File: config.mk
export PLATFORM = ihp-sg13g2
export DESIGN_NAME = sprite_pixel_fetch
export DESIGN_NICKNAME = d
export VERILOG_FILES = /design/src/rtl/sprite_pixel_fetch.sv
export SDC_FILE = /design/constraint.sdc
export NUM_CORES = 1
export LEC_CHECK = 0
export BUFFER_PORTS_ARGS = -buffer_cell sg13g2_buf_2
export CAP_MARGIN = 25
export CORE_MARGIN = 24
export CORE_UTILIZATION = 59
export CTS_CLUSTER_DIAMETER = 120
export DETAILED_ROUTE_END_ITERATION = 10
export PLACE_DENSITY = 0.88
export SETUP_SLACK_MARGIN = 0.4
export SLEW_MARGIN = 25
export SYNTH_ARGS = -nofsm -noshare
export SYNTH_HDL_FRONTEND = slang
export SYNTH_SLANG_ARGS = --single-unit
export TNS_END_PERCENT = 100
File: constraint.sdc
create_clock -name clock -period 3.8 [get_ports clock]
set_input_delay 0.76 -clock clock [delete_from_list [all_inputs] [get_ports clock]]
set_output_delay 0.76 -clock clock [all_outputs]
set_load 0.02 [all_outputs]
File: src/rtl/sprite_pixel_fetch.sv
// sprite_pixel_fetch: 8x8 sprite ROM address generator, pixel qualifier and animation sequencer.
// Define SPRITE_MIRROR_EN to add the h_flip input for horizontally mirrored sprites.
module sprite_pixel_fetch #(
    parameter int         COORD_W    = 10,
    parameter int         NUM_FRAMES = 7,
    parameter int         ANIM_DIV   = 8,
    parameter logic [3:0] TRANSP_IDX = 4'hF,
    parameter logic [8:0] BLANK_ADDR = 9'd448
) (
    input  logic               clock,
    input  logic               reset,
    input  logic               frame_start,
    input  logic               pix_valid,
    input  logic [COORD_W-1:0] hcount,
    input  logic [COORD_W-1:0] vcount,
    input  logic [COORD_W-1:0] sprite_x,
    input  logic [COORD_W-1:0] sprite_y,
    input  logic               sprite_en,
`ifdef SPRITE_MIRROR_EN
    input  logic               h_flip,
`endif
    input  logic [1:0]         anim_cmd,
    output logic [8:0]         rom_addr,
    input  logic [7:0]         rom_data,
    output logic               px_valid,
    output logic               px_hit,
    output logic [3:0]         px_color,
    output logic [2:0]         frame_idx
);
    localparam int W1    = COORD_W + 1;
    localparam int DIV_W = (ANIM_DIV > 1) ? $clog2(ANIM_DIV) : 1;

    typedef enum logic [1:0] {IDLE, PLAY, PAUSE} state_t;

    state_t             state, state_n;
    logic [DIV_W-1:0]   div, div_n;
    logic [2:0]         frame_n;
    logic [COORD_W-1:0] x_q, y_q;
    logic               en_q, flip_q;
    logic [W1-1:0]      hx, vy, xl, yl;
    logic [2:0]         dx, dy, col;
    logic               in_box, opaque;
    logic               hit_d1, hit_d2, valid_d1, valid_d2;
    logic               unused_hi;

    assign unused_hi = ^rom_data[7:4];

    // Widened compares so a box at the right/bottom edge never wraps onto column/row 0.
    always_comb begin
        hx     = {1'b0, hcount};
        vy     = {1'b0, vcount};
        xl     = {1'b0, x_q};
        yl     = {1'b0, y_q};
        in_box = pix_valid & en_q & (hx >= xl) & (hx < xl + W1'(8)) & (vy >= yl) & (vy < yl + W1'(8));
        dx     = hcount[2:0] - x_q[2:0];
        dy     = vcount[2:0] - y_q[2:0];
        col    = flip_q ? 3'd7 - dx : dx;
        opaque = hit_d2 & (rom_data[3:0] != TRANSP_IDX);
    end

    always_ff @(posedge clock) begin
        if (reset) begin
            x_q      <= '0;
            y_q      <= '0;
            en_q     <= 1'b0;
            rom_addr <= BLANK_ADDR;
            hit_d1   <= 1'b0;
            hit_d2   <= 1'b0;
            valid_d1 <= 1'b0;
            valid_d2 <= 1'b0;
            px_valid <= 1'b0;
            px_hit   <= 1'b0;
            px_color <= 4'h0;
        end else begin
            if (frame_start) begin
                x_q  <= sprite_x;
                y_q  <= sprite_y;
                en_q <= sprite_en;
            end
            rom_addr <= in_box ? {frame_idx, dy, col} : BLANK_ADDR;
            hit_d1   <= in_box;
            valid_d1 <= pix_valid;
            hit_d2   <= hit_d1;
            valid_d2 <= valid_d1;
            px_valid <= valid_d2;
            px_hit   <= opaque;
            px_color <= opaque ? rom_data[3:0] : 4'h0;
        end
    end

`ifdef SPRITE_MIRROR_EN
    always_ff @(posedge clock) begin
        if (reset) flip_q <= 1'b0;
        else if (frame_start) flip_q <= h_flip;
    end
`else
    assign flip_q = 1'b0;
`endif

    always_ff @(posedge clock) begin
        if (reset) begin
            state     <= IDLE;
            div       <= '0;
            frame_idx <= 3'd0;
        end else begin
            state     <= state_n;
            div       <= div_n;
            frame_idx <= frame_n;
        end
    end

    // A command in the same cycle as frame_start suppresses that cycle's advance.
    always_comb begin
        state_n = state;
        div_n   = div;
        frame_n = frame_idx;
        if (anim_cmd == 2'b01) state_n = PLAY;
        else if (anim_cmd == 2'b10) state_n = (state == PLAY) ? PAUSE : state;
        else if (anim_cmd == 2'b11) begin
            state_n = IDLE;
            div_n   = '0;
            frame_n = 3'd0;
        end else if (frame_start && state == PLAY) begin
            div_n = (div == DIV_W'(ANIM_DIV - 1)) ? '0 : div + 1'b1;
            if (div == DIV_W'(ANIM_DIV - 1))
                frame_n = (frame_idx == 3'(NUM_FRAMES - 1)) ? 3'd0 : frame_idx + 3'd1;
        end
    end
endmodule

== Word level (Yosys, flattened, before mapping) ==
Cells that the tools add are included.
Storage, ports and cells
  bits in writable memories: 0
  bits of input ports: 55
  bits in registers: 48
  memories: 0
  bits in latches: 0
  memory bits (read-only): 0
  word-level logic and storage cells: 67
  output and inout bits: 18
Operators by class
  magnitude comparators: 4
  bitwise logic cells: 10
  shift operators: 0
  reduce and logical (&&, ||, !) cells: 12
  equal/unequal tests: 9
  muxes and demuxes: 11
  divide/modulo/power cells: 0
  add/subtract/negate cells: 6
  multiply operators: 0
Operator list (count)
  $add A10 B4 Y11 const B: 2
  $lt A10 B11 Y1: 2
  $mux W3: 7
  $ge A10 B10 Y1: 2
  $add A3 B1 Y3 const B: 2
  $and A1 B1 Y1: 6
  $eq A3 B3 Y1 const B: 2
  $mux W2: 3
  $reduce_bool A2 Y1: 3
  $reduce_or A2 Y1: 3
  $sub A3 B3 Y3: 2
  $eq A2 B1 Y1 const B: 2
  $eq A2 B2 Y1 const B: 2
  $ne A4 B4 Y1 const B: 1
  $not A1 Y1: 4
  $reduce_and A2 Y1: 2
  $reduce_and A4 Y1: 1
  $ne A3 B2 Y1 const B: 1
  $reduce_and A3 Y1: 1
  $reduce_bool A3 Y1: 1
  $ne A2 B1 Y1 const B: 1
  $logic_and A1 B1 Y1: 1
  $mux W1: 1

== Longest topological paths before layout ==
Gate-level depths: netlist (run 1).
  depth in word-level cells: 7
  depth in mapped cells: 9
  mapped depth without buffers: 7

== Least setup slack after synthesis (run 1) ==
OpenSTA, ideal clock, no wires.
  path type: input to register
  from: input port hcount[0]
  to: register rom_addr[6]
  arrival: 1.663 ns
  setup time: 0.121 ns
  path buffers: 1
  data required time: 3.679 ns
  slack: 2.016 ns
  cell stages on the path: 8
  cells stage by stage: nand2b_1 > a21oi_1 > o21ai_1 > a221oi_1 > o21ai_1 > a21o_1 > buf_1 > or3_1
Between the ends
  word-level cells in the longest chain between the ends: 7
  elaborated cells on any way between the ends: 8
  classes of those cells: order compare (2); bitwise (5); reduce/logical (1)
Ends and longest elaborated chain
  from (decl): line 14  | input logic [COORD_W-1:0] hcount,
  $ge A10 B10 Y1: line 54  | in_box = pix_valid & en_q & (hx >= xl) & (hx < xl + W1'(8)) & (vy >= yl) & (vy < yl + W1'(8));
  $and A1 B1 Y1: line 54
  $and A1 B1 Y1 (*) (3 in a row): line 54
  $not A1 Y1 (no source line) (*)
  $reduce_or A2 Y1 (no source line) (*)
  to (signal assigned): line 80  | rom_addr <= in_box ? {frame_idx, dy, col} : BLANK_ADDR;
  to (decl): line 23  | output logic [8:0] rom_addr,
Mark *: on every way between the ends. The rest lies on a longest branch, timed or not.
A chain may end at the register's enable or synchronous reset.

== Worst setup path in the final report (run 1) ==
  from: register x_q[4]
  to: register rom_addr[7]
Between the ends
  word-level cells in the longest chain between the ends: 7
  elaborated cells on any way between the ends: 9
  classes of those cells: add/sub (1); order compare (2); bitwise (5); reduce/logical (1)
Ends and longest elaborated chain
  from (decl): line 38  | logic [COORD_W-1:0] x_q, y_q;
  from (signal assigned): line 76  | x_q <= sprite_x;
  $add A10 B4 Y11 or $ge A10 B10 Y1 (tied branches): line 54
  $lt A10 B11 Y1 or $and A1 B1 Y1 (tied branches): line 54
  $and A1 B1 Y1 (*) (3 in a row): line 54
  $not A1 Y1 (no source line) (*)
  $reduce_or A2 Y1 (no source line) (*)
Marks and branches as above.

==> flow_summary.ini, run 1 <==
[yosys]
synth_compound_area_share_pct = 16.0
synth_seq_cells = 48
synth_top_area_share_pct = 47.3
yosysSeqAreaShare_pct = 47.3
syn-cell-area_mm2 = 0.00498
synthCells = 333
synth_area_leader_cell = dfrbpq_1
synthMuxAreaShare_pct = 0
ys_types = 29
ys.flop_type = dfrbpq_1
yosys-top-cells-area = dfrbpq_1, nand2b_1, a21oi_1
synth_comb_area_leader = simple AND/OR/NAND/NOR gates
ys_warn_count = 1
synth.most_common_cell = dfrbpq_1
synth-simple-area-share_pct = 29.7
syn_area_per_cell_um2 = 14.9
synthTopCellsByCount = dfrbpq_1, nand2b_1, a21oi_1
synthXorXnorAreaFrac_pct = 3.21

[timing]
fin_crit_sh_pct = 51.1
finalSetupViolCount = 0
finalHoldViolCount = 0
fin_setup_tns_ns = 0
worstMarginPinSlew_ns = 0.315
layout_min_cycle_time_ns = 1.94
drv_fanout = 0
maxSlewHeadroom_pct = 87.4
max_freq_ghz = 0.515
rsz0062_at_grt = no
final.setup_skew_ns = 0.0100
drv_slew = 0
whs_ns = 0.263

[clock_tree]
clock_path_buffers = 2
ctsResizeCount = 0
clk_pin_slew_ns = 0.05
cts.sinks = 48
insertion_delay_ns = 0.23
cts_tree = done
cts_buffers = 9
post-cts-setup-buffers = 0
clockRootBuffer = buf_4
cts_hold_buf = 0
cts_max_level = 3

[flow_run]
cap_viol_max_count = 0

[setup_path]
path_common_cell = nand4_1
path_cells = nand4_1, o21ai_1, nand4_1, and2_1, nor4_2, nand4_1, buf_1, or3_1
start_kind = flop
worstSetupEndpointType = flop
critPathRequiredTime_ns = 3.91
slowest_stage = nand4_1
critPathMaxStageDelay_ns = 0.33
crit_buf_inv = 1
cp_top_family = simple AND/OR/NAND/NOR gates
crit_type = flop to flop
cp_data_arrival_time_ns = 2.05
worstPathMaxFanout = 8

[global_route]
grt_max_degree = 9
use_metal2_pct = 18.6
grt_first_pass_wirelength_um = 15300
grt.overflow.total = 0
use_metal3_pct = 10.1
antenna_found_initial = 0
grt_use_metal4_pct = 0.141
grt_pass1_vias = 2486
grt_usage_pct = 6.93
grt-busiest-layer = Metal2

[drt]
drcViolationCount = 0
ant_nets = 0
drtPass1Iterations = 4
drt-vias-per-instance = 5.40
routed_wl_um = 9640
first_iter_violations = 214
vias = 2477
wl_per_cell_um = 21.0

[finish]
diodes = 0
area_growth_pct = 21.7
final_area_mm2 = 0.00605
post-route-util_pct = 75.9
final_layout_size_suffix_gt1_share_pct = 17.0
final_nets = 516

[floorplanning]
io_pins = 73
num_rows = 23
fp.dieW_um = 140
tapCellCount = 0
core-area_mm2 = 0.00797
start_util_pct = 62.4
dieArea_mm2 = 0.0196
fp.dieH_um = 140

[power]
irDropWorstVdd_v = 0.00288
leakage_nw = 144
power_density_mw_per_mm2 = 164

[hold_path]
hold_class = flop to flop

[placed_design]
dp.final_hpwl_um = 7940
place.port_buffers = 68
placed_cell_area_mm2 = 0.00592
gp_congestion = 0.532

[outcome]
status = complete, no violations
## where the power goes
group,internal (mW),switching [mW]
combinational,0.0474,0.0527
clock,0.0871,0.106
sequential,0.692,0.00827
## layout make-up
class / count / area (um^2)
multi-input combinational: 259 / 2430
sequential: 48 / 2350
fill: 390 / 1920
timing repair buffer: 83 / 726
tie: 48 / 348
clock buffer: 9 / 131
inverter: 12 / 65.3
## per-stage QoR
stage               power (mW)  setup slack (ns)  cells
global route              1.03              1.64    459
detailed placement       0.807              1.68    450
global placement         0.804              1.71    450
floorplan                0.771              2.02    380
CTS                       1.00              1.87    459
finish                   0.994              1.86    459
## cell usage in the layout, fill, tap and decap left out, types with 8 or more instances in the layout
cell and n:
tiehi 48, a21oi_1 44, buf_2 68, nand2_1 29
buf_4 9, dfrbpq_1 48, nor2b_1 26, nor2_1 17
buf_1 15, nor3_1 17, and2_1 9, o21ai_1 27
xnor2_1 8, nand2b_1 45, inv_1 12
## cell families after synthesis
kind of cell	Yosys count
other	1
DFF	48
buffers and inverters	25
and+or+nand+nor	165
xor gates and xnor gates	11
AOI/OAI and AO/OA	83
## sequential cells by signal, indices dropped and copies added (netlist names)
register	count
hit_d2	1
hit_d1	1
px_color	4
frame_idx	3
div	3
valid_d1	1
valid_d2	1
state	2
y_q	10
x_q	10
px_valid	1
rom_addr	9
en_q	1
px_hit	1
## metal layers
metal   wire length [um]  vias to the layer above
Metal5                 0                        -
Metal4               254                        0
Metal3              3870                       49
Metal1                 -                     1371
Metal2              5520                     1057
## final timing paths
path | start | endpoint | slack, ns | depth (start not counted)
worst max-delay path | x_q[4]$_SDFFE_PP0P_ | rom_addr[7]$_SDFF_PP1_ | 1.86 | 8
worst min-delay path | hit_d1$_SDFF_PP0_ | hit_d2$_SDFF_PP0_ | 0.26 | 1
worst max register to register | x_q[4]$_SDFFE_PP0P_ | rom_addr[7]$_SDFF_PP1_ | 1.86 | 8
worst min register to register | hit_d1$_SDFF_PP0_ | hit_d2$_SDFF_PP0_ | 0.26 | 1
No activity file was read; power rests on OpenSTA's default activity.
==> run 2, diff against run 1 <==
CORE_UTILIZATION = 49   (was 59)
PLACE_DENSITY = 0.78   (was 0.88)
clock period = 1.6 ns   (was 3.8 ns; I/O delays follow)
==> flow_summary.ini, run 2 (synthesized netlist as in run 1, its figures left out) <==
[finish]
multi_input_area_mm2 = 0.00247
area_growth_pct = 25.3
final_area_mm2 = 0.00623
post-route-util_pct = 63.2
diodes = 0
final_layout_size_suffix_gt1_share_pct = 20.9
final_cell_mix = buf_2, tiehi, nand2b_1, a21oi_1, dfrbpq_1
seqCellArea_mm2 = 0.00236
final_nets = 530
final_common_cell = buf_2
top_regs = x_q: 10 flops, y_q: 10 flops, rom_addr: 9 flops
nFillCells = 549

[floorplanning]
start_util_pct = 50.5
dieArea_mm2 = 0.0221
io_pins = 73
fp.dieW_um = 149
tapCellCount = 0
core-area_mm2 = 0.00986
fp.dieH_um = 149
num_rows = 26

[global_route]
use_metal2_pct = 16.5
grt_usage_pct = 6.12
grt_use_metal4_pct = 0
grt.overflow.total = 0
grt-busiest-layer = Metal2
grt_pass1_vias = 2514
grt_first_pass_wirelength_um = 15200
antenna_found_initial = 0
grt_max_degree = 9
use_metal3_pct = 8.90

[placed_design]
dp.final_hpwl_um = 7940
placed_cell_area_mm2 = 0.00599
gp_congestion = 0.497
place.port_buffers = 68

[drt]
routed_wl_um = 9730
drtPass1Iterations = 4
vias = 2508
first_iter_violations = 183
drcViolationCount = 0
wl_per_cell_um = 20.6
drt-vias-per-instance = 5.30
ant_nets = 0

[power]
pwr-share-clk_pct = 19.3
power_mw = 2.37
leakage_nw = 252
p_sw_mw = 0.396
irDropWorstVdd_v = 0.00485
power_density_mw_per_mm2 = 380
swShare_pct = 16.7
p_comb_share_pct = 10.5
seqPwrFrac_pct = 70.2
p_int_mw = 1.97

[timing]
fin_crit_sh_pct = 89.1
maxSlewHeadroom_pct = 93.2
worstMarginPinSlew_ns = 0.170
drv_slew = 0
max_freq_ghz = 0.701
layout_min_cycle_time_ns = 1.43
rsz0062_at_grt = yes
fin_setup_tns_ns = 0
drv_fanout = 0
final.setup_skew_ns = 0.00516
finalSetupViolCount = 0
finalHoldViolCount = 0
whs_ns = 0.249

[setup_path]
cp_top_family = simple AND/OR/NAND/NOR gates
crit_buf_inv = 2
path_common_cell = nand4_1
worstSetupEndpointType = flop
start_kind = flop
worstPathMaxFanout = 7
crit_type = flop to flop
cp_data_arrival_time_ns = 1.53
path_cells = and4_1, and2_1, a21o_1, nand4_1, nor4_2, nand4_1, buf_2, buf_8, or3_1
slowest_stage = dfrbpq_1
critPathMaxStageDelay_ns = 0.20
critPathRequiredTime_ns = 1.71

[clock_tree]
cts_tree = done
cts.sinks = 48
clock_path_buffers = 2
clockRootBuffer = buf_4
insertion_delay_ns = 0.22
cts_buffers = 9
clk_pin_slew_ns = 0.05
cts_max_level = 3

[hold_path]
hold_class = input pin to flop

[flow_run]
cap_viol_max_count = 0

[outcome]
status = complete, no violations
[run 2: final timing paths]
check,startpoint,endpoint,slack [ns],cells after the start
setup reg to reg,y_q[3]$_SDFFE_PP0P_,rom_addr[6]$_SDFF_PP1_,0.17,9
hold / removal,rom_data[2],px_color[2]$_SDFF_PP0_,0.25,2
setup / recovery,y_q[3]$_SDFFE_PP0P_,rom_addr[6]$_SDFF_PP1_,0.17,9
hold reg to reg,valid_d2$_SDFF_PP0_,px_valid$_SDFF_PP0_,0.26,1
[run 2: repair_timing]
action	4_1_cts	5_1_grt
endpoints found under the setup margin	10	11
hold endpoints to repair	0	0
gates resized for setup	10	7
setup buffers	3	4
hold buffers	0	0
pin swaps	5	4
[run 2: worst register-to-register path, delay by kind of cell (launching register included)]
family	cells	stage delay [ns]
AND/OR/NAND/NOR	6	0.80
buffers and inverters	2	0.21
AO/OA/AOI/OAI	1	0.11
flip-flops	1	0.20
[run 2: per-layer routing]
metal	routed length [um]	up-vias
Metal5	0	-
Metal4	205	0
Metal3	4010	33
Metal2	5510	1072
Metal1	-	1403
[run 2: final cells by class]
type	count	share of cell area, %
timing repair buffer	97	13.8
inverter	12	1.05
tie	48	5.59
clock buffer	9	2.10
multi-input combinational	259	39.7
sequential	48	37.8
[run 2: per-stage QoR]
stage	instances	setup slack, ns
2_1_floorplan	380	0.229
3_3_place_gp	457	0.0800
3_5_place_dp	457	0.0488
4_1_cts	469	0.192
5_1_grt	473	0.0893
6_report	473	0.174
[run 2: power by group through the flow]
stage	clock, mW	combinational [mW]	sequential (mW)
floorplan	0	0.155	1.68
CTS	0.476	0.245	1.66
global placement	0	0.233	1.68
finish	0.456	0.248	1.66
detailed placement	0	0.240	1.68
global route	0.521	0.278	1.66
==> run 3, diff against run 2 <==
CORE_UTILIZATION = 59   (was 49)
PLACE_DENSITY = 0.88   (was 0.78)
clock period = 1.8 ns   (was 1.6 ns; I/O delays follow)
==> flow_summary.ini, run 3 (synthesized netlist as in run 1, its figures left out) <==
[finish]
final_common_cell = buf_2
top_regs = x_q: 10 flops, y_q: 10 flops, rom_addr: 9 flops
final_layout_size_suffix_gt1_share_pct = 20.2
post-route-util_pct = 78.0
seqCellArea_mm2 = 0.00236
final_cell_mix = buf_2, tiehi, nand2b_1, a21oi_1, dfrbpq_1
multi_input_area_mm2 = 0.00245
diodes = 0
area_growth_pct = 25.0
nFillCells = 364
finalNonFillerCells = 475
final_nets = 532

[setup_path]
worstPathMaxFanout = 4
crit-reg2reg-launch = x_q[6]$_SDFFE_PP0P_
reg2reg_slack_ns = 0.38
worstSetupEndpointType = flop
r2r-end = rom_addr[7]$_SDFF_PP1_
path_cells = nand4_1, o21ai_1, nand4_1, and2_1, nor4_2, nand4_1, buf_2, buf_1, or3_1
start_kind = flop
r2r_cells = 9
cp-startpoint = x_q[6]$_SDFFE_PP0P_
slowest_stage = dfrbpq_2
critPathRequiredTime_ns = 1.91
cp_data_arrival_time_ns = 1.54
path_common_cell = nand4_1
cp-endpoint = rom_addr[7]$_SDFF_PP1_
crit_type = flop to flop
critPathMaxStageDelay_ns = 0.20

[placed_design]
gp_congestion = 0.523
dp.final_hpwl_um = 7830
place.port_buffers = 68
placedCellCount = 454

[global_route]
grt_pass1_vias = 2543
grt_first_pass_wirelength_um = 15500
antenna_found_initial = 0
grt_usage_pct = 6.97
grt.overflow.total = 0
grt_max_degree = 9

[floorplanning]
fp.dieW_um = 140
tapCellCount = 0
core-area_mm2 = 0.00797
io_pins = 73
dieArea_mm2 = 0.0196
fp.dieH_um = 140
num_rows = 23
start_util_pct = 62.4

[power]
seqPwrFrac_pct = 70.1
power_density_mw_per_mm2 = 338
leakage_nw = 139
p_comb_share_pct = 10.7
p_sw_mw = 0.353
p_int_mw = 1.75
pwr-share-clk_pct = 19.2
irDropWorstVdd_v = 0.00289
power_mw = 2.11
swShare_pct = 16.7

[clock_tree]
clockRootBuffer = buf_4
clock_path_buffers = 2
cts_max_level = 3
cts.sinks = 48
insertion_delay_ns = 0.23
cts_buffers = 9
cts_tree = done
cts_hold_buf = 0
clk_pin_slew_ns = 0.05

[timing]
maxSlewHeadroom_pct = 90.3
finalSetupViolCount = 0
drv_fanout = 0
max_freq_ghz = 0.702
drv_slew = 0
fin_setup_tns_ns = 0
finalHoldViolCount = 0
layout_min_cycle_time_ns = 1.42
worstMarginPinSlew_ns = 0.243
whs_ns = 0.254
fin_crit_sh_pct = 79.1
final.setup_skew_ns = 0.00663
rsz0062_at_grt = yes

[flow_run]
cap_viol_max_count = 0

[drt]
metal4_length_um = 270
drt-vias-per-instance = 5.34
dr_wl_metal3_um = 3900
vias = 2536
wl_metal2_um = 5520
routed_wl_um = 9690
drcViolationCount = 0
ant_nets = 0
drtPass1Iterations = 4
wl_per_cell_um = 20.4
first_iter_violations = 231

[outcome]
status = complete, no violations

[hold_path]
hp-start = valid_d1$_SDFF_PP0_
hold_class = flop to flop
-- run 3: critical path: cells and delay by family, from the launching register on --
family	cells	cell delay (ns)
AOI/OAI and AO/OA	1	0.17
buffers and inverters	2	0.21
DFF	1	0.20
and+or+nand+nor	6	0.73
-- run 3: how the worst min path moves through the flow --
stage / depth (start not counted) / to
2_1_floorplan: 1 / hit_d2$_SDFF_PP0_
3_3_place_gp: 1 / valid_d2$_SDFF_PP0_
3_5_place_dp: 1 / valid_d2$_SDFF_PP0_
4_1_cts: 1 / valid_d2$_SDFF_PP0_
5_1_grt: 2 / px_color[3]$_SDFF_PP0_
6_report: 1 / valid_d2$_SDFF_PP0_
-- run 3: repair_timing --
item,4_1_cts,5_1_grt
gates resized for setup,13,2
setup buffers,12,0
endpoints found under the setup margin,10,10
pin swaps,5,1
-- run 3: layout make-up --
type	count	share of cell area, %
inverters	12	1.08
flip-flops and latches	48	37.9
repair buffers	99	13.9
tie cells	48	5.60
multi-input cells	259	39.4
clock buffers	9	2.10
-- run 3: per-layer routing --
| metal | up-vias | share of wire (%) | global-route usage, % |
|---|---|---|---|
| Metal4 | 0 | 2.8 | 0.141 |
| Metal5 | - | 0 | 0 |
| Metal1 | 1407 | - | - |
| Metal2 | 1077 | 57 | 18.6 |
| Metal3 | 52 | 40 | 10.2 |
-- run 3: power groups by stage --
| stage | Sequential (mW) | Combinational, mW | Clock, mW |
|---|---|---|---|
| after floorplan | 1.49 | 0.136 | 0 |
| after global placement | 1.49 | 0.203 | 0 |
| after detailed placement | 1.50 | 0.210 | 0 |
| after CTS | 1.47 | 0.221 | 0.423 |
| after global routing | 1.48 | 0.253 | 0.462 |
| final | 1.48 | 0.225 | 0.404 |
-- run 3: metrics by stage --
stage / cell area, um^2 / setup slack [ns]
after floorplan: 5320 / 0.416
after global placement: 5950 / 0.172
after detailed placement: 5950 / 0.159
after CTS: 6210 / 0.375
after global routing: 6220 / 0.241
final: 6220 / 0.375
